This design was run with a modified .lib file in place of the original IHP SG13G2 PDK's. Gate delays, capacitances and power were changed (see the excerpt below), so these are not the results of the original IHP SG13G2. The PDK's .lef, .gds and wire RC files are unchanged.

--- src/rtl/opc5_pkg.sv ---
// Shared definitions for the OPC5 boot loader: FSM state encodings,
// the frame magic word and the stream/bus word width.
package opc5_pkg;

    localparam int          WORD_W     = 16;
    localparam logic [15:0] BOOT_MAGIC = 16'h0C55;

    typedef enum logic [2:0] {
        S_MAGIC = 3'd0,
        S_BASE  = 3'd1,
        S_COUNT = 3'd2,
        S_DATA  = 3'd3,
        S_CSUM  = 3'd4,
        S_HOLD  = 3'd5,
        S_RUN   = 3'd6,
        S_ERROR = 3'd7
    } boot_state_t;

    // Stream handshake is open only while a frame is being received.
    function automatic logic state_accepts(input boot_state_t st);
        logic acc;
        case (st)
            S_MAGIC, S_BASE, S_COUNT, S_DATA, S_CSUM: acc = 1'b1;
            default:                                  acc = 1'b0;
        endcase
        return acc;
    endfunction

endpackage

--- src/rtl/opc5_boot_loader_if.sv ---
// Stream-in and memory-write signals of the OPC5 boot loader.
//   in_valid/in_data/in_ready : 16-bit valid/ready program stream
//   mem_address/mem_data/mem_we : loader write port onto the memory bus
// slave  : loader side (consumes stream, drives memory writes)
// master : environment side (drives stream, observes memory writes)
interface opc5_boot_loader_if;
    import opc5_pkg::*;

    logic              in_valid;
    logic [WORD_W-1:0] in_data;
    logic              in_ready;
    logic [WORD_W-1:0] mem_address;
    logic [WORD_W-1:0] mem_data;
    logic              mem_we;

    modport slave (
        input  in_valid, in_data,
        output in_ready, mem_address, mem_data, mem_we
    );

    modport master (
        output in_valid, in_data,
        input  in_ready, mem_address, mem_data, mem_we
    );
endinterface

--- src/rtl/opc5_boot_hold_counter.sv ---
// Loadable 8-bit down-counter with a registered done flag; times how long
// the CPU is held in reset after the loader releases the memory bus.
//   clk, reset_b : clock, asynchronous active-low reset
//   load_i       : load load_val_i (has priority over en_i)
//   load_val_i   : value to load
//   en_i         : decrement by one while non-zero
//   done_o       : counter is zero
module opc5_boot_hold_counter (
    input  logic       clk,
    input  logic       reset_b,
    input  logic       load_i,
    input  logic [7:0] load_val_i,
    input  logic       en_i,
    output logic       done_o
);

    logic [7:0] count_q, count_d;
    logic       done_q;

    // Next count: load, decrement (saturating at zero) or hold.
    always_comb begin
        count_d = count_q;
        if (load_i) begin
            count_d = load_val_i;
        end else if (en_i && (count_q != 8'd0)) begin
            count_d = count_q - 8'd1;
        end else begin
            count_d = count_q;
        end
    end

    // Counter and done flag registers.
    always_ff @(posedge clk or negedge reset_b) begin
        if (!reset_b) begin
            count_q <= 8'd0;
            done_q  <= 1'b1;
        end else begin
            count_q <= count_d;
            done_q  <= (count_d == 8'd0);
        end
    end

    assign done_o = done_q;

endmodule

--- src/rtl/opc5_boot_loader.sv ---
// OPC5 boot loader: holds the CPU in reset and owns the memory bus while a
// framed image (MAGIC, base, count N, N payload words, checksum) arrives on
// the stream; writes each payload word to base+index, verifies the 16-bit
// additive checksum, then releases the bus and, HOLD_CYCLES later, the CPU.
//   clk, reset_b : clock, asynchronous active-low reset
//   bus          : stream input and memory write port (slave modport)
//   reload_req   : restart loading (acted on only in RUN and ERROR)
//   bus_owner    : 1 = loader drives the memory bus
//   cpu_reset_b  : active-low CPU reset
//   busy         : loading or holding
//   error        : magic or checksum failure
module opc5_boot_loader
    import opc5_pkg::*;
#(
    parameter logic [15:0] MAGIC       = BOOT_MAGIC,
    parameter int          HOLD_CYCLES = 4
) (
    input  logic                      clk,
    input  logic                      reset_b,
    opc5_boot_loader_if.slave         bus,
    input  logic                      reload_req,
    output logic                      bus_owner,
    output logic                      cpu_reset_b,
    output logic                      busy,
    output logic                      error
);

    boot_state_t       state_q, state_d;
    logic [WORD_W-1:0] base_q, base_d;
    logic [WORD_W-1:0] count_q, count_d;
    logic [WORD_W-1:0] index_q, index_d;
    logic [WORD_W-1:0] sum_q, sum_d;
    logic [WORD_W-1:0] mem_address_q, mem_address_d;
    logic [WORD_W-1:0] mem_data_q, mem_data_d;
    logic              mem_we_q, mem_we_d;
    logic              in_ready_q, in_ready_d;
    logic              bus_owner_q, bus_owner_d;
    logic              cpu_reset_b_q, cpu_reset_b_d;
    logic              busy_q, busy_d;
    logic              error_q, error_d;

    logic              accept_s;
    logic [WORD_W-1:0] index_nxt_s;
    logic              hold_load_s;
    logic              hold_en_s;
    logic              hold_done_s;

    assign accept_s    = bus.in_valid & in_ready_q;
    assign index_nxt_s = index_q + 16'd1;

    opc5_boot_hold_counter u_hold (
        .clk        (clk),
        .reset_b    (reset_b),
        .load_i     (hold_load_s),
        .load_val_i (8'(HOLD_CYCLES)),
        .en_i       (hold_en_s),
        .done_o     (hold_done_s)
    );

    // Frame parser: next state, frame registers and the write stage.
    always_comb begin
        state_d       = state_q;
        base_d        = base_q;
        count_d       = count_q;
        index_d       = index_q;
        sum_d         = sum_q;
        mem_we_d      = 1'b0;
        mem_address_d = mem_address_q;
        mem_data_d    = mem_data_q;
        hold_load_s   = 1'b0;
        hold_en_s     = 1'b0;
        case (state_q)
            S_MAGIC: begin
                if (accept_s) begin
                    state_d = (bus.in_data == MAGIC) ? S_BASE : S_ERROR;
                end else begin
                    state_d = S_MAGIC;
                end
            end
            S_BASE: begin
                if (accept_s) begin
                    base_d  = bus.in_data;
                    state_d = S_COUNT;
                end else begin
                    state_d = S_BASE;
                end
            end
            S_COUNT: begin
                if (accept_s) begin
                    count_d = bus.in_data;
                    index_d = 16'd0;
                    sum_d   = 16'd0;
                    state_d = (bus.in_data == 16'd0) ? S_CSUM : S_DATA;
                end else begin
                    state_d = S_COUNT;
                end
            end
            S_DATA: begin
                if (accept_s) begin
                    // Write lands one cycle after acceptance; address wraps mod 2^16.
                    mem_we_d      = 1'b1;
                    mem_address_d = base_q + index_q;
                    mem_data_d    = bus.in_data;
                    index_d       = index_nxt_s;
                    sum_d         = sum_q + bus.in_data;
                    state_d       = (index_nxt_s == count_q) ? S_CSUM : S_DATA;
                end else begin
                    state_d = S_DATA;
                end
            end
            S_CSUM: begin
                if (accept_s) begin
                    if (bus.in_data == sum_q) begin
                        state_d     = S_HOLD;
                        hold_load_s = 1'b1;
                    end else begin
                        state_d = S_ERROR;
                    end
                end else begin
                    state_d = S_CSUM;
                end
            end
            S_HOLD: begin
                if (hold_done_s) begin
                    state_d = S_RUN;
                end else begin
                    hold_en_s = 1'b1;
                    state_d   = S_HOLD;
                end
            end
            S_RUN, S_ERROR: begin
                if (reload_req) begin
                    state_d = S_MAGIC;
                end else begin
                    state_d = state_q;
                end
            end
            default: begin
                state_d = S_ERROR;
            end
        endcase
    end

    // Status outputs are decoded from the next state so they register
    // in step with the state transition.
    always_comb begin
        in_ready_d    = state_accepts(state_d);
        bus_owner_d   = 1'b1;
        cpu_reset_b_d = 1'b0;
        busy_d        = 1'b1;
        error_d       = 1'b0;
        case (state_d)
            S_HOLD: begin
                bus_owner_d = 1'b0;
            end
            S_RUN: begin
                bus_owner_d   = 1'b0;
                cpu_reset_b_d = 1'b1;
                busy_d        = 1'b0;
            end
            S_ERROR: begin
                busy_d  = 1'b0;
                error_d = 1'b1;
            end
            default: begin
                bus_owner_d = 1'b1;
            end
        endcase
    end

    // State, frame and output registers.
    always_ff @(posedge clk or negedge reset_b) begin
        if (!reset_b) begin
            state_q       <= S_MAGIC;
            base_q        <= 16'd0;
            count_q       <= 16'd0;
            index_q       <= 16'd0;
            sum_q         <= 16'd0;
            mem_we_q      <= 1'b0;
            mem_address_q <= 16'd0;
            mem_data_q    <= 16'd0;
            in_ready_q    <= 1'b0;
            bus_owner_q   <= 1'b1;
            cpu_reset_b_q <= 1'b0;
            busy_q        <= 1'b1;
            error_q       <= 1'b0;
        end else begin
            state_q       <= state_d;
            base_q        <= base_d;
            count_q       <= count_d;
            index_q       <= index_d;
            sum_q         <= sum_d;
            mem_we_q      <= mem_we_d;
            mem_address_q <= mem_address_d;
            mem_data_q    <= mem_data_d;
            in_ready_q    <= in_ready_d;
            bus_owner_q   <= bus_owner_d;
            cpu_reset_b_q <= cpu_reset_b_d;
            busy_q        <= busy_d;
            error_q       <= error_d;
        end
    end

    assign bus.in_ready    = in_ready_q;
    assign bus.mem_we      = mem_we_q;
    assign bus.mem_address = mem_address_q;
    assign bus.mem_data    = mem_data_q;
    assign bus_owner       = bus_owner_q;
    assign cpu_reset_b     = cpu_reset_b_q;
    assign busy            = busy_q;
    assign error           = error_q;

endmodule

--- src/flat_wrapper.sv ---
// flat-port wrapper written by rule: the top's interface ports become plain ports
module opc5_boot_loader_flat import opc5_pkg::*;
#(
    parameter logic [15:0] MAGIC       = BOOT_MAGIC,
    parameter int          HOLD_CYCLES = 4
)
  (clk, reset_b, reload_req, bus_owner, cpu_reset_b, busy, error, bus_in_valid, bus_in_data, bus_in_ready, bus_mem_address, bus_mem_data, bus_mem_we);
  opc5_boot_loader_if bus_i ();
  input  logic clk;
  input  logic reset_b;
  input  logic reload_req;
  output logic bus_owner;
  output logic cpu_reset_b;
  output logic busy;
  output logic error;
  input wire logic [$bits(bus_i.in_valid)-1:0] bus_in_valid;
  input wire logic [$bits(bus_i.in_data)-1:0] bus_in_data;
  output wire logic [$bits(bus_i.in_ready)-1:0] bus_in_ready;
  output wire logic [$bits(bus_i.mem_address)-1:0] bus_mem_address;
  output wire logic [$bits(bus_i.mem_data)-1:0] bus_mem_data;
  output wire logic [$bits(bus_i.mem_we)-1:0] bus_mem_we;
  assign bus_i.in_valid = bus_in_valid;
  assign bus_i.in_data = bus_in_data;
  assign bus_in_ready = bus_i.in_ready;
  assign bus_mem_address = bus_i.mem_address;
  assign bus_mem_data = bus_i.mem_data;
  assign bus_mem_we = bus_i.mem_we;
  opc5_boot_loader #(.MAGIC(MAGIC), .HOLD_CYCLES(HOLD_CYCLES)) u_core (.clk(clk), .reset_b(reset_b), .bus(bus_i), .reload_req(reload_req), .bus_owner(bus_owner), .cpu_reset_b(cpu_reset_b), .busy(busy), .error(error));
endmodule
--- config.mk ---
export PLATFORM = ihp-sg13g2
export DESIGN_NAME = opc5_boot_loader_flat
export DESIGN_NICKNAME = d
export VERILOG_FILES = /design/src/rtl/opc5_pkg.sv /design/src/rtl/opc5_boot_loader_if.sv /design/src/rtl/opc5_boot_hold_counter.sv /design/src/rtl/opc5_boot_loader.sv /design/src/flat_wrapper.sv
export SDC_FILE = /design/constraint.sdc
export NUM_CORES = 1
export LEC_CHECK = 0
export BUFFER_PORTS_ARGS = -buffer_cell sg13g2_buf_2
export CAP_MARGIN = 20
export CORE_ASPECT_RATIO = 2
export CORE_MARGIN = 18
export CORE_UTILIZATION = 65
export DETAILED_ROUTE_END_ITERATION = 7
export LIB_FILES = /design/modified/sg13g2_stdcell_typ_1p20V_25C.lib
export PLACE_DENSITY = 0.87
export SYNTH_ARGS = -nofsm -noshare
export SYNTH_HDL_FRONTEND = slang
export SYNTH_SLANG_ARGS = --single-unit
--- constraint.sdc ---
create_clock -name clk -period 5.3 [get_ports clk]
set_input_delay 1.06 -clock clk [delete_from_list [all_inputs] [get_ports clk]]
set_output_delay 1.06 -clock clk [all_outputs]
set_load 0.02 [all_outputs]
--- ihp-sg13g2_excerpts/config.mk ---
# Some lines of ihp-sg13g2/config.mk
# The design's config.mk overrides what is set with ?=.
export DONT_USE_CELLS += \
sg13g2_lgcp_1 \
sg13g2_sighold \
sg13g2_slgcp_1 \
sg13g2_dfrbp_2
export CORE_MARGIN ?= 17.5
export PLACE_DENSITY ?= 0.65
export MIN_ROUTING_LAYER    ?= Metal2
export MAX_ROUTING_LAYER    ?= Metal5
--- ihp-sg13g2_excerpts/tech.lef ---
# Some lines of ihp-sg13g2/lef/sg13g2_tech.lef
LAYER Metal2
  TYPE ROUTING ;
  DIRECTION VERTICAL ;
  PITCH 0.48 ;
  WIDTH 0.20 ;
END Metal2
LAYER Metal3
  TYPE ROUTING ;
  DIRECTION HORIZONTAL ;
  PITCH 0.42 ;
  WIDTH 0.20 ;
END Metal3
LAYER Metal4
  TYPE ROUTING ;
  DIRECTION VERTICAL ;
  PITCH 0.48 ;
  WIDTH 0.20 ;
END Metal4
LAYER Metal5
  TYPE ROUTING ;
  DIRECTION HORIZONTAL ;
  PITCH 0.42 ;
  WIDTH 0.20 ;
END Metal5
# Some lines of ihp-sg13g2/lef/sg13g2_stdcell.lef
SITE CoreSite
  CLASS CORE ;
  SIZE 0.48 BY 3.78 ;
END CoreSite
--- ihp-sg13g2_excerpts/setRC.tcl ---
# Some lines of ihp-sg13g2/setRC.tcl
# kohm/um and pF/um, for estimates until the routed wires are extracted.
set_layer_rc -layer Metal2 -resistance 2.53519E-03 -capacitance 1.69121E-04
set_layer_rc -layer Metal3 -resistance 1.54329E-03 -capacitance 1.82832E-04
set_layer_rc -layer Metal4 -resistance 6.31424E-04 -capacitance 1.66454E-04
set_layer_rc -layer Metal5 -resistance 6.84051E-04 -capacitance 8.57431E-05
set_wire_rc -signal -resistance 2.07259E-03 -capacitance 1.73072E-04
set_wire_rc -clock -resistance 2.48603E-03 -capacitance 1.44812E-04
--- ihp-sg13g2_excerpts/modified/cells.lib ---
/* modified .lib (not the original values) */
/* An excerpt, not the whole library; the values are the modified ones that the flow read. It holds,
   for a selection of cell families, the type with the most total area after synthesis (run 1). It
   also covers part of the worst setup path after layout (run 1). Delay tables are given for some
   arcs of that path, cut to the rows and columns near its slews and loads. Of an arc's conditions,
   only those that set its delay on the path are kept. The other tables are samples, cut to their
   first index points. Other cells, attributes and tables are omitted. */
/* /design/modified/sg13g2_stdcell_typ_1p20V_25C.lib (modified) */
library (sg13g2_stdcell_typ_1p20V_25C) {
  delay_model : table_lookup;
  capacitive_load_unit (1,pf);
  leakage_power_unit : "1pW";
  time_unit : "1ns";
  voltage_unit : "1V";
  nom_voltage : 1.2;
  power_lut_template (POWER_7x7ds1) {
    variable_1 : input_transition_time;
    variable_2 : total_output_net_capacitance;
  }
  lu_table_template (TIMING_DELAY_7x7ds1) {
    variable_1 : input_net_transition;
    variable_2 : total_output_net_capacitance;
  }
  power_lut_template (passive_POWER_7x1ds1) {
    variable_1 : input_transition_time;
  }
  cell (sg13g2_a21o_1) {
    area : 12.7008;
    cell_leakage_power : 107.641;
    pin (X) {
      direction : "output";
      function : "((A1*A2)+B1)";
      max_capacitance : 0.3;
    }
    pin (A1) {
      direction : "input";
      capacitance : 0.00263605;
    }
    pin (A2) {
      direction : "input";
      capacitance : 0.00272312;
    }
    pin (B1) {
      direction : "input";
      capacitance : 0.00255268;
    }
  }
  cell (sg13g2_a22oi_1) {
    area : 10.8486;
    pin (Y) {
      direction : "output";
      function : "!((A1*A2)+(B1*B2))";
      max_capacitance : 0.3;
      timing () {
        related_pin : "B1";
        timing_sense : negative_unate;
        timing_type : combinational;
        when : "(A1 * !A2)";
        cell_rise (TIMING_DELAY_7x7ds1) {
          index_1 ("0.0966, 0.174, 0.3294");
          index_2 ("0.001, 0.0234");
          values ( \
            "0.156793, 0.403156", \
            "0.194131, 0.464745", \
            "0.245946, 0.574792" \
          );
        }
      }
    }
    pin (A1) {
      direction : "input";
      capacitance : 0.0030105;
    }
    pin (A2) {
      direction : "input";
      capacitance : 0.00300282;
    }
    pin (B1) {
      direction : "input";
      capacitance : 0.00294673;
    }
    pin (B2) {
      direction : "input";
      capacitance : 0.00292493;
    }
  }
  cell (sg13g2_and2_1) {
    area : 9.072;
    cell_leakage_power : 119.721;
    pin (X) {
      direction : "output";
      function : "(A*B)";
      max_capacitance : 0.3;
      timing () {
        related_pin : "A";
        timing_sense : positive_unate;
        timing_type : combinational;
        cell_rise (TIMING_DELAY_7x7ds1) {
          index_1 ("0.0186, 0.0966, 0.174");
          index_2 ("0.001, 0.0234");
          values ( \
            "0.0716013, 0.145889", \
            "0.106366, 0.181705", \
            "0.12918, 0.205411" \
          );
        }
      }
    }
    pin (A) {
      direction : "input";
      capacitance : 0.00269511;
    }
    pin (B) {
      direction : "input";
      capacitance : 0.00268829;
    }
  }
  cell (sg13g2_buf_1) {
    area : 7.2576;
    cell_leakage_power : 92.6663;
    pin (X) {
      direction : "output";
      function : "A";
      max_capacitance : 0.3;
      timing () {
        related_pin : "A";
        timing_sense : positive_unate;
        timing_type : combinational;
        cell_rise (TIMING_DELAY_7x7ds1) {
          index_1 ("0.0186, 0.0966, 0.174");
          index_2 ("0.001, 0.0234, 0.039");
          values ( \
            "0.052683, 0.122234, 0.168424", \
            "0.0879528, 0.158182, 0.204448", \
            "0.110015, 0.181026, 0.227204" \
          );
        }
      }
    }
    pin (A) {
      direction : "input";
      capacitance : 0.00187861;
    }
  }
  cell (sg13g2_dfrbpq_1) {
    area : 48.9888;
    cell_leakage_power : 306.31;
    pin (Q) {
      direction : "output";
      function : "IQ";
      max_capacitance : 0.3;
      timing () {
        related_pin : "CLK";
        timing_sense : non_unate;
        timing_type : rising_edge;
        cell_rise (TIMING_DELAY_7x7ds1) {
          index_1 ("0.0186, 0.0966, 0.174");
          index_2 ("0.0234, 0.039");
          values ( \
            "0.387723, 0.463526", \
            "0.454479, 0.530485", \
            "0.499188, 0.575174" \
          );
        }
      }
    }
    pin (CLK) {
      direction : "input";
      capacitance : 0.00312974;
      internal_power () {
        rise_power (passive_POWER_7x1ds1) {
          index_1 ("0.0186, 0.0966");
          values ( \
            "0.0193319, 0.0186559" \
          );
        }
      }
    }
    pin (D) {
      direction : "input";
      capacitance : 0.00160417;
    }
    pin (RESET_B) {
      direction : "input";
      capacitance : 0.00574793;
    }
    ff (IQ,IQN) {
      clear : "RESET_B'";
      clocked_on : "CLK";
      next_state : "D";
    }
  }
  cell (sg13g2_inv_1) {
    area : 5.4432;
    cell_leakage_power : 54.8128;
    pin (Y) {
      direction : "output";
      function : "!(A)";
      max_capacitance : 0.3;
      timing () {
        related_pin : "A";
        timing_sense : negative_unate;
        timing_type : combinational;
        cell_rise (TIMING_DELAY_7x7ds1) {
          index_1 ("0.0186, 0.0966");
          index_2 ("0.001, 0.0234, 0.039");
          values ( \
            "0.0261172, 0.107819, 0.162734", \
            "0.0505884, 0.161771, 0.218874" \
          );
        }
      }
    }
    pin (A) {
      direction : "input";
      capacitance : 0.00246601;
    }
  }
  cell (sg13g2_mux2_1) {
    area : 18.144;
    cell_leakage_power : 118.243;
    pin (X) {
      direction : "output";
      function : "(!S*A0)+(S*A1)";
      max_capacitance : 0.3;
      timing () {
        related_pin : "A0";
        timing_sense : positive_unate;
        timing_type : combinational;
        cell_rise (TIMING_DELAY_7x7ds1) {
          index_1 ("0.0186, 0.0966");
          index_2 ("0.001, 0.0234, 0.039");
          values ( \
            "0.10809, 0.204709, 0.265441", \
            "0.156678, 0.253753, 0.314617" \
          );
        }
      }
      internal_power () {
        related_pin : "S";
        rise_power (POWER_7x7ds1) {
          index_1 ("0.0186, 0.0966, 0.174");
          index_2 ("0.001, 0.0234");
          values ( \
            "0.00862293, 0.0089845", \
            "0.00853616, 0.00887939", \
            "0.00850652, 0.00878249" \
          );
        }
      }
    }
    pin (A0) {
      direction : "input";
      capacitance : 0.00330885;
    }
    pin (A1) {
      direction : "input";
      capacitance : 0.00343269;
    }
    pin (S) {
      direction : "input";
      capacitance : 0.00600987;
    }
  }
  cell (sg13g2_nand2_1) {
    area : 7.2576;
    cell_leakage_power : 48.7474;
    pin (Y) {
      direction : "output";
      function : "!(A*B)";
      max_capacitance : 0.3;
      timing () {
        related_pin : "A";
        timing_sense : negative_unate;
        timing_type : combinational;
        cell_rise (TIMING_DELAY_7x7ds1) {
          index_1 ("0.0186, 0.0966");
          index_2 ("0.001, 0.0234");
          values ( \
            "0.0288519, 0.110313", \
            "0.0555061, 0.164482" \
          );
        }
      }
    }
    pin (A) {
      direction : "input";
      capacitance : 0.00303023;
    }
    pin (B) {
      direction : "input";
      capacitance : 0.00312703;
    }
  }
  cell (sg13g2_nor2_1) {
    area : 7.2576;
    cell_leakage_power : 61.3634;
    pin (Y) {
      direction : "output";
      function : "!(A+B)";
      max_capacitance : 0.3;
    }
    pin (A) {
      direction : "input";
      capacitance : 0.00240214;
    }
    pin (B) {
      direction : "input";
      capacitance : 0.00230606;
    }
  }
  cell (sg13g2_nor4_1) {
    area : 10.8864;
    pin (Y) {
      direction : "output";
      function : "!(A+B+C+D)";
      max_capacitance : 0.3;
      timing () {
        related_pin : "B";
        timing_sense : negative_unate;
        timing_type : combinational;
        cell_rise (TIMING_DELAY_7x7ds1) {
          index_1 ("0.174, 0.3294, 0.6408");
          index_2 ("0.001, 0.0234");
          values ( \
            "0.281143, 0.782204", \
            "0.324642, 0.855981", \
            "0.379058, 0.987594" \
          );
        }
      }
    }
    pin (A) {
      direction : "input";
      capacitance : 0.00235953;
    }
    pin (B) {
      direction : "input";
      capacitance : 0.00237237;
    }
    pin (C) {
      direction : "input";
      capacitance : 0.00234814;
    }
    pin (D) {
      direction : "input";
      capacitance : 0.00223775;
    }
  }
  cell (sg13g2_o21ai_1) {
    area : 9.072;
    cell_leakage_power : 126.64;
    pin (Y) {
      direction : "output";
      function : "!((A1+A2)*B1)";
      max_capacitance : 0.3;
      timing () {
        related_pin : "A2";
        timing_sense : negative_unate;
        timing_type : combinational;
        cell_rise (TIMING_DELAY_7x7ds1) {
          index_1 ("0.0186, 0.0966, 0.174, 0.3294");
          index_2 ("0.001, 0.0234");
          values ( \
            "0.102347, 0.378637", \
            "0.15382, 0.440986", \
            "0.189948, 0.501891", \
            "0.242071, 0.615111" \
          );
        }
      }
    }
    pin (A1) {
      direction : "input";
      capacitance : 0.00384357;
    }
    pin (A2) {
      direction : "input";
      capacitance : 0.00380828;
    }
    pin (B1) {
      direction : "input";
      capacitance : 0.00365898;
    }
  }
  cell (sg13g2_or2_1) {
    area : 9.072;
    cell_leakage_power : 57.4475;
    pin (X) {
      direction : "output";
      function : "(A+B)";
      max_capacitance : 0.3;
      timing () {
        related_pin : "A";
        timing_sense : positive_unate;
        timing_type : combinational;
        cell_rise (TIMING_DELAY_7x7ds1) {
          index_1 ("0.0186, 0.0966");
          index_2 ("0.001, 0.0234");
          values ( \
            "0.0890594, 0.193299", \
            "0.147778, 0.252844" \
          );
        }
      }
    }
    pin (A) {
      direction : "input";
      capacitance : 0.00192563;
    }
    pin (B) {
      direction : "input";
      capacitance : 0.00179175;
    }
  }
  cell (sg13g2_xnor2_1) {
    area : 14.5152;
    cell_leakage_power : 155.814;
    pin (Y) {
      direction : "output";
      function : "!(A^B)";
      max_capacitance : 0.3;
      timing () {
        related_pin : "B";
        timing_sense : positive_unate;
        timing_type : combinational;
        when : "A";
        cell_fall (TIMING_DELAY_7x7ds1) {
          index_1 ("0.0966, 0.174");
          index_2 ("0.001, 0.0234");
          values ( \
            "0.120591, 0.22924", \
            "0.144708, 0.254699" \
          );
        }
      }
      internal_power () {
        related_pin : "B";
        rise_power (POWER_7x7ds1) {
          index_1 ("0.0186, 0.0966");
          index_2 ("0.001, 0.0234, 0.039");
          values ( \
            "0.00795466, 0.0079216, 0.00774113", \
            "0.00761747, 0.00777512, 0.00773681" \
          );
        }
      }
    }
    pin (A) {
      direction : "input";
      capacitance : 0.00505961;
    }
    pin (B) {
      direction : "input";
      capacitance : 0.00457948;
    }
  }
}
# results with the modified .lib
After elaboration in Yosys (flattened, before gate mapping)
Cells that the tools add are included.
- register bits after elaboration: 114
- input bits: 20
- output and inout port bits: 38
- word-level logic and storage cells: 85
- add/sub/neg operators: 4
- equal/unequal tests: 19
- mux-type cells: 31
- bitwise logic cells: 1
- reduce and logical (&&, ||, !) cells: 15
- operator list (operator ; number):
    $pmux 16 s2 ; 2
    $mux 16 ; 3
    $add 16x16->16 ; 2
    $eq 16x16->1 ; 2
    $eq 3x3->1 const B ; 8
    $mux 3 ; 7
    $pmux 3 s7 ; 1
    $add 16x1->16 const B ; 1
    $eq 16x12->1 const B ; 1
    $logic_not 16->1 ; 1
    $mux 8 ; 2
    $eq 3x2->1 const B ; 4
    $mux 1 ; 12
    $logic_not 8->1 ; 1
    $mux 2 ; 4
    $reduce_bool 8->1 ; 1
    $sub 8x1->8 const B ; 1
    $eq 3x1->1 const B ; 2
    $logic_not 3->1 ; 2
    $reduce_and 2->1 ; 3
    $reduce_or 2->1 ; 3
    $reduce_or 5->1 ; 1
    $ne 2x1->1 const B ; 2
    $reduce_and 3->1 ; 1
    other kinds (3) ; 3

Depth between registers and ports, before layout
Gate-level depths: netlist (run 1).
- depth after elaboration: 8
- gate-level depth with buffers: 14
- depth with buffers taken out: 11

Hierarchy
Synthesis (run 1) repeated with hierarchy kept, for this count alone.
- cell total of the unflattened synthesis: 852
- area total of the unflattened synthesis: 13115.2 sq um
- by module, submodules not included (module ; times used ; cells an instance ; area an instance (sq um)):
    opc5_boot_loader ; 1 ; 778 ; 12012.2
    opc5_boot_hold_counter ; 1 ; 74 ; 1103.0

Least setup slack after synthesis (run 1)
Ideal clock, no wire load.
- path kind: input -> register
- start point: input bus_in_data[0]
- end point: register u_core.sum_q[12]
- data arrival time: 3.623 ns
- required time: 5.079 ns
- slack: 1.456 ns
- stages on the path: 12
- path buffers: 1
- path through: buf_8 -> a21oi_1 -> o21ai_1 -> a221oi_1 -> o21ai_1 -> o21ai_1 -> nand3_1 -> o21ai_1 -> a21oi_1 -> xnor2_1 -> a21o_1 -> a21o_1
- word-level cells in the longest chain between the ends: 3
- ends and longest elaborated chain (item ; line ; source):
    from (decl) ; flat_wrapper.sv:17 ; input wire logic [$bits(bus_i.in_data)-1:0] bus_in_data;
    $add 16x16->16 ; opc5_boot_loader.sv:105 ; sum_d = sum_q + bus.in_data;
    $mux 16 ; opc5_boot_loader.sv:99 ; if (accept_s) begin
    $pmux 16 s2 ; opc5_boot_loader.sv:72 ; case (state_q)
    to (signal assigned) ; opc5_boot_loader.sv:192 ; sum_q <= sum_d;
    to (decl) ; opc5_boot_loader.sv:32 ; logic [WORD_W-1:0] sum_q, sum_d;
Every way passes these cells. The select of a mux whose other input is x is not followed.
A chain may end at the register's enable or synchronous reset.

Worst setup path after layout (run 1)
- start point: register u_core.base_q[6]
- end point: register u_core.mem_address_q[15] (netlist: u_core.bus.mem_address[15])
- word-level cells in the longest chain between the ends: 1
- ends and longest elaborated chain (item ; line ; source):
    from (decl) ; opc5_boot_loader.sv:29 ; logic [WORD_W-1:0] base_q, base_d;
    from (signal assigned) ; opc5_boot_loader.sv:189 ; base_q <= base_d;
    $add 16x16->16 ; opc5_boot_loader.sv:102 ; mem_address_d = base_q + index_q;
    to (signal assigned) ; opc5_boot_loader.sv:194 ; mem_address_q <= mem_address_d;
    to (decl) ; opc5_boot_loader.sv:33 ; logic [WORD_W-1:0] mem_address_q, mem_address_d;
Every way passes these cells.

The excerpt's cells in the synthesized netlist (run 1)
- instances and area (library cell ; number ; area (sq um)):
    dfrbpq_1 ; 114 ; 5584.7
    xnor2_1 ; 57 ; 827.4
    mux2_1 ; 45 ; 816.5
    o21ai_1 ; 79 ; 716.7
    nand2_1 ; 72 ; 522.5
    a21o_1 ; 41 ; 520.7
    buf_1 ; 64 ; 464.5
    nor2_1 ; 45 ; 326.6
    and2_1 ; 18 ; 163.3
    inv_1 ; 25 ; 136.1
    or2_1 ; 14 ; 127.0
    nor4_1 ; 9 ; 98.0
    a22oi_1 ; 4 ; 43.4
    other types (24) ; 237 ; 2875.8
    total ; 824 ; 13223.2

Slew, load and delay along the final worst setup path (run 1)
With extracted wires. A load is pins plus wire; the timer also models wire resistance, so a delay can differ from the table's value at that load.
- path kind: register -> register
- launch clock arrival: 0.3568 ns
- arcs (library cell ; pins ; edges ; input wire delay (ns) ; input transition (ns) ; load (pF) ; cell delay (ns)):
    dfrbpq_1 ; CLK->Q ; rise->rise ; 0.0000 ; 0.0253 ; 0.0348 ; 0.4484
    a21oi_1 ; A2->Y ; rise->fall ; 0.0008 ; 0.2564 ; 0.0117 ; 0.3008
    o21ai_1 ; A2->Y ; fall->rise ; 0.0000 ; 0.2167 ; 0.0218 ; 0.5092
    a221oi_1 ; B1->Y ; rise->fall ; 0.0005 ; 0.4599 ; 0.0081 ; 0.3525
    a22oi_1 ; B1->Y ; fall->rise ; 0.0001 ; 0.2844 ; 0.0141 ; 0.4134
    a221oi_1 ; A2->Y ; rise->fall ; 0.0004 ; 0.3352 ; 0.0042 ; 0.3004
    nor4_1 ; B->Y ; fall->rise ; 0.0001 ; 0.2008 ; 0.0105 ; 0.5033
    a21oi_2 ; A2->Y ; rise->fall ; 0.0002 ; 0.4359 ; 0.0308 ; 0.4131
    a221oi_1 ; B2->Y ; fall->rise ; 0.0009 ; 0.2836 ; 0.0055 ; 0.4029
    nor4_2 ; A->Y ; rise->fall ; 0.0000 ; 0.3027 ; 0.0060 ; 0.2175
    xnor2_1 ; B->Y ; fall->fall ; 0.0000 ; 0.1475 ; 0.0073 ; 0.1674
    o21ai_1 ; A2->Y ; fall->rise ; 0.0001 ; 0.0889 ; 0.0023 ; 0.1658
- data arrival time: 4.5548 ns
- required time: 5.4043 ns
- slack: 0.8496 ns

# results with the modified .lib
==> flow_metrics.tcl, run 1 <==
set metrics [dict create \
    avgViaCountPerCell 7.46 \
    ys.flop_type "dfrbpq_1" \
    register_area_sq_um 5580 \
    remaining_drc_errors 0 \
    grtUsagemetal4_pct 1.52 \
    final_max_slew_viol_count 0 \
    hold_path.class "flop to flop" \
    rows 53 \
    clockBufferDepth 3 \
    worstPathMaxFanout 7 \
    io_pins 58 \
    endpoint_kind "flop" \
    tightest_slew_ns 0.845 \
    drv_fanout 1 \
    numCtsBuffers 49 \
    setup_viol 0 \
    io_buffers 57 \
    critPathBufInv 0 \
    metal3_length_um 9100 \
    cts_resized 0 \
    n_antenna_cell 0 \
    timing.rr.end "u_core.bus.mem_address[15]" \
    crit_path_top_delay_cell "o21ai_1" \
    netlist_instances 824 \
    clock_skew_ns 0.00582 \
    hpwlAfterDp_um 20000 \
    cts_root_buf "buf_8" \
    drive_gt1_share_pct 14.6 \
    clk_pin_slew_ns 0.03 \
    p_leak_nw 360 \
    syn-num-nets 844 \
    required_ns 5.40 \
    hold_path_depth 2 \
    antenna_found_initial 0 \
    gr-total-overflow 0 \
    rsz0062_at_grt "false" \
    busiest_layer "Metal2" \
    period_share_pct 84.0 \
    cts-htree-levels 5 \
    crit_path_start_kind "flop" \
    cp.depth 11 \
    fmax_mhz 225 \
    wl_metal4_um 3650 \
    nFillCells 788 \
    synth_top_area_share_pct 42.2 \
    reg2reg_from "u_core.base_q[6]" \
    crit_chain "a21oi_1 -> o21ai_1 -> a221oi_1 -> a22oi_1 -> a221oi_1 -> nor4_1 -> a21oi_2 -> a221oi_1 -> nor4_2 -> xnor2_1 -> o21ai_1" \
    hold_start "u_core.bus.mem_address[12]" \
    antenna_left 0 \
    area_growth_pct 12.6 \
    synth-seq-area-share_pct 42.2 \
    synth.ff_latch_count 114 \
    drt-total-wl_um 28000 \
    clock_latency_ns 0.36 \
    grt.metal2_usage_pct 36.7 \
    tap_cells 0 \
    grt_usage_pct 11.9 \
    cap_viol_max_count 0 \
    multiInputGateArea_sq_um 6390 \
    die_x_um 137 \
    vias 6884 \
    netlist_area_sq_um 13200 \
    netlist_top_cells_area "dfrbpq_1 (42%), xnor2_1 (6.3%), mux2_1 (6.2%)" \
    dieArea_sq_um 32500 \
    fin_tns_setup_ns 0 \
    fin_nets 931 \
    timing.critical_path.from "u_core.base_q[6]" \
    gp_congestion 0.472 \
    yosys_warnings 1 \
    utilization_pct 74.1 \
    synth_top_area_cell "dfrbpq_1" \
    ys_types 37 \
    die_y_um 238 \
    crit_type "flop to flop" \
    core_area_sq_um 20100 \
    grt_pass1_wl_um 44200 \
    violations "max-fanout violations" \
    grt_max_degree 17 \
    wl_metal2_um 15200 \
    slew_headroom_pct 66.3 \
    initialDrtViolationCount 763 \
    start_util_pct 65.8 \
    clock_sinks 114 \
    min_to "u_core.bus.mem_address[12]" \
    hold_violations 0 \
    cts_tree "built" \
    powerDensity_nw_per_um2 289 \
    period_minus_slack_ns 4.45 \
    cp_top_family "compound AO/OA/AOI/OAI gates" \
    rrSetupSlack_ns 0.85 \
    slowest_delay_ns 0.51 \
    cp_data_arrival_time_ns 4.55 \
    status "complete, but fails checks" \
    drt-pass1-iter-count 5 \
    crit_top_cell "a221oi_1" \
    wl_per_cell_um 30.3 \
    synth.avg_cell_area_sq_um 16.0 \
    grtUsagemetal3_pct 13.0 \
    hold_buffers 0 \
    grt_pass1_vias 6224 \
    cts_setup_buffers 0 \
    reg2reg_depth 11 \
    ir_drop_mv 5.39 \
]
layout by cell type (no fill, tap or decap), types with 18 or more instances in the layout:
cell      instances
nor2_1           45
a21o_1           41
buf_1            73
nand4_1          18
dfrbpq_1        114
and2_1           18
xor2_1           20
o21ai_1          79
buf_2            57
nand3_1          25
buf_8            33
nor3_1           35
a21oi_1          39
mux2_1           45
xnor2_1          57
inv_1            25
a221oi_1         18
nand2_1          72
registers in the layout, summed over array words and instances, names as in the netlist, 3 cells and up:
name	count
u_core.base_q	16
u_core.sum_q	16
u_core.count_q	16
u_core.u_hold.count_q	8
u_core.state_q	3
u_core.index_q	16
u_core.bus.mem_data	16
u_core.bus.mem_address	16
through the flow:
| step | std cells | total power [mW] | worst slack [ns] | hold slack, ns | cell area (sq um) |
|---|---|---|---|---|---|
| floorplan | 824 | 2.76 | 1.46 | 0.461 | 13200 |
| global placement | 860 | 2.83 | 0.923 | 0.486 | 13200 |
| detailed placement | 860 | 2.86 | 0.784 | 0.490 | 13200 |
| CTS | 923 | 4.29 | 0.981 | 0.507 | 14900 |
| global route | 923 | 4.41 | 0.437 | 0.525 | 14900 |
| finish | 923 | 4.30 | 0.850 | 0.500 | 14900 |
report_power, final:
group	internal [mW]	switching, mW	total, mW
Sequential	2.25	0.0781	2.33
Clock	1.08	0.349	1.43
Combinational	0.243	0.290	0.533
Total	3.58	0.717	4.30
worst max-delay path by stage:
stage | slack (ns) | end
global route | 0.44 | u_core.bus.mem_address[14]
CTS | 0.98 | u_core.bus.mem_address[15]
floorplan | 1.46 | u_core.sum_q[12]
finish | 0.85 | u_core.bus.mem_address[15]
global placement | 0.92 | u_core.sum_q[12]
detailed placement | 0.78 | u_core.sum_q[12]
worst reg2reg max path, stage delays in order (launching register included):
cell      delay, ns
dfrbpq_1       0.45
a21oi_1        0.30
o21ai_1        0.51
a221oi_1       0.35
a22oi_1        0.41
a221oi_1       0.30
nor4_1         0.50
a21oi_2        0.41
a221oi_1       0.40
nor4_2         0.22
xnor2_1        0.17
o21ai_1        0.17
per-layer routing:
| layer | part of all wire (%) | vias to the layer above |
|---|---|---|
| Metal1 | - | 3109 |
| Metal2 | 54 | 3226 |
| Metal3 | 32 | 540 |
| Metal4 | 13 | 9 |
| Metal5 | 0.15 | - |
synth_stat cells, drive strengths merged, types with 16 or more instances:
cell type and number:
inv 28, and2 18, a221oi 18, mux2 45, buf 94, dfrbpq 114
nand2 72, xnor2 57, xor2 20, a21o 42, nand3 25, nor2 47
a21oi 43, or2 16, nor3 36, nand4 18, o21ai 79
cell type report:
cell class / count / share of cell area (%)
Multi-Input combinational cell: 588 / 42.9
Timing Repair Buffer: 130 / 7.03
Inverter: 28 / 1.06
Sequential cell: 114 / 37.5
Clock buffer: 63 / 11.5
cell families after synthesis:
logic type	synth area share, %
xor+xnor	8.45
buf+inv	9.47
simple gates	18.8
compound gates	14.9
flops	42.2
mux	6.17
No activity file was read; power rests on OpenSTA's default activity.
==> run 2, diff against run 1 <==
--- a/config.mk
+++ b/config.mk
@@ -9,10 +9,10 @@
 export CAP_MARGIN = 20
 export CORE_ASPECT_RATIO = 2
 export CORE_MARGIN = 18
-export CORE_UTILIZATION = 65
+export CORE_UTILIZATION = 61
 export DETAILED_ROUTE_END_ITERATION = 7
 export LIB_FILES = /design/modified/sg13g2_stdcell_typ_1p20V_25C.lib
-export PLACE_DENSITY = 0.87
+export PLACE_DENSITY = 0.83
 export SYNTH_ARGS = -nofsm -noshare
 export SYNTH_HDL_FRONTEND = slang
 export SYNTH_SLANG_ARGS = --single-unit
==> constraint.sdc (replaced) <==
create_clock -name clk -period 4.2 [get_ports clk]
set_input_delay 0.84 -clock clk [delete_from_list [all_inputs] [get_ports clk]]
set_output_delay 0.84 -clock clk [all_outputs]
set_load 0.02 [all_outputs]
# results with the modified .lib
==> flow_metrics.tcl, run 2 (synthesis gave the netlist of run 1 again) <==
set metrics [dict create \
    rsz0062_at_grt "true" \
    reg2reg_from "u_core.base_q[0]" \
    grt_pass1_vias 6046 \
    fin_nets 951 \
    grt_max_degree 17 \
    die_y_um 244 \
    powerDensity_nw_per_um2 359 \
    io_pins 58 \
    slew_headroom_pct 54.0 \
    hold_path.class "flop to flop" \
    clock_skew_ns 0.00633 \
    hold_path_depth 2 \
    grt_pass1_wl_um 41500 \
    clockBufferDepth 3 \
    nFillCells 939 \
    metal3_length_um 8500 \
    violations "max-fanout violations" \
    power_mw 5.40 \
    whs_ns 0.500 \
    drv_fanout 1 \
    hpwlAfterDp_um 20000 \
    clk_pin_slew_ns 0.03 \
    cts-htree-levels 5 \
    rows 54 \
    io_buffers 57 \
    setup_viol 0 \
    endpoint_kind "flop" \
    layout_commonest_cell "dfrbpq_1" \
    vias 6625 \
    initialDrtViolationCount 648 \
    final_cell_mix "dfrbpq_1 (114), buf_1 (89), o21ai_1 (79), nand2_1 (72), buf_2 (61)" \
    timing.critical_path.from "u_core.base_q[0]" \
    antenna_left 0 \
    clock_sinks 114 \
    worstPathMaxFanout 6 \
    reg2reg_depth 12 \
    die_x_um 140 \
    numCtsBuffers 49 \
    period_share_pct 95.3 \
    clock_latency_ns 0.36 \
    p_leak_nw 396 \
    grt_usage_pct 10.8 \
    drive_gt1_share_pct 14.8 \
    n_antenna_cell 0 \
    drt-total-wl_um 26500 \
    ir_drop_mv 3.42 \
    utilization_pct 71.1 \
    area_growth_pct 13.8 \
    core_area_sq_um 21200 \
    dieArea_sq_um 34200 \
    drt-pass1-iter-count 5 \
    tightest_slew_ns 1.15 \
    crit_path_start_kind "flop" \
    status "complete, but fails checks" \
    wl_metal2_um 15000 \
    hold_violations 0 \
    period_minus_slack_ns 4.00 \
    antenna_found_initial 0 \
    start_util_pct 62.5 \
    tap_cells 0 \
    gp_congestion 0.472 \
    crit_type "flop to flop" \
    remaining_drc_errors 0 \
    cp_data_arrival_time_ns 4.11 \
    required_ns 4.31 \
    avgViaCountPerCell 7.03 \
    wl_metal4_um 2970 \
    cap_viol_max_count 0 \
    timing.rr.end "u_core.bus.mem_address[15]" \
    final_max_slew_viol_count 0 \
    wl_per_cell_um 28.1 \
    fmax_mhz 250 \
    gr-total-overflow 0 \
    rrSetupSlack_ns 0.20 \
    cts_tree "built" \
    cts_root_buf "buf_8" \
    setup.worst_path.end "u_core.bus.mem_address[15]" \
]
==> run 2: cell count changes in the layout (fill, tap and decap cells not counted) <==
cell / previous run / this run
buf_1: 73 / 89
buf_2: 57 / 61
nor3_1: 35 / 34
nor3_2: 1 / 2
==> run 2: per-stage QoR <==
stage | cells | instance area, sq um | setup TNS [ns] | worst slack, ns
final | 943 | 15000 | 0 | 0.196
after global routing | 943 | 15000 | -0.122 | -0.122
after CTS | 932 | 14900 | 0 | 0.0531
after detailed placement | 869 | 13200 | -0.112 | -0.112
after global placement | 869 | 13200 | 0 | 0.162
after floorplan | 824 | 13200 | 0 | 0.576
==> run 2: how the worst min path moves through the flow <==
stage                                endpoint                       from  slack (ns)
floorplan            u_core.u_hold.count_q[7]   u_core.u_hold.count_q[7]        0.46
global placement     u_core.u_hold.count_q[7]   u_core.u_hold.count_q[7]        0.49
detailed placement   u_core.u_hold.count_q[7]   u_core.u_hold.count_q[7]        0.49
CTS                  u_core.u_hold.count_q[7]   u_core.u_hold.count_q[7]        0.50
global route        u_core.bus.mem_address[5]  u_core.bus.mem_address[5]        0.53
finish              u_core.bus.mem_address[5]  u_core.bus.mem_address[5]        0.50
==> run 2: power breakdown <==
group / total [mW] / internal (mW) / switching (mW)
Sequential: 2.93 / 2.84 / 0.0920
Combinational: 0.669 / 0.313 / 0.356
Clock: 1.80 / 1.37 / 0.430
Total: 5.40 / 4.52 / 0.878
==> run 2: area by class of cell <==
cell class	instances	area (sq um)	share of cell area, %
clock buffer	63	1710	11.3
timing repair buffer	150	1200	7.97
inverter	28	158	1.05
multi-input combinational	588	6390	42.5
sequential	114	5580	37.1
==> run 2: what timing repair did <==
action                     CTS  global route
resized for setup            0             1
setup buffers                0            11
setup endpoints to repair    0             9
hold buffers                 0             0
==> run 2: worst max-delay path, cell delays in order, from the launching register on <==
cell	delay, ns
dfrbpq_1	0.43
nand3_1	0.22
a221oi_1	0.43
o21ai_1	0.19
buf_1	0.12
a22oi_1	0.22
a221oi_1	0.30
nor4_1	0.49
a21oi_2	0.38
a221oi_1	0.42
nor4_2	0.23
xnor2_1	0.16
o21ai_1	0.15
==> run 2: routing by layer <==
layer	vias up	GRT usage (%)	share of wire, %
Metal4	2	1.49	11
Metal1	3144	-	-
Metal2	3068	32.6	57
Metal5	-	0	0.0075
Metal3	411	11.8	32
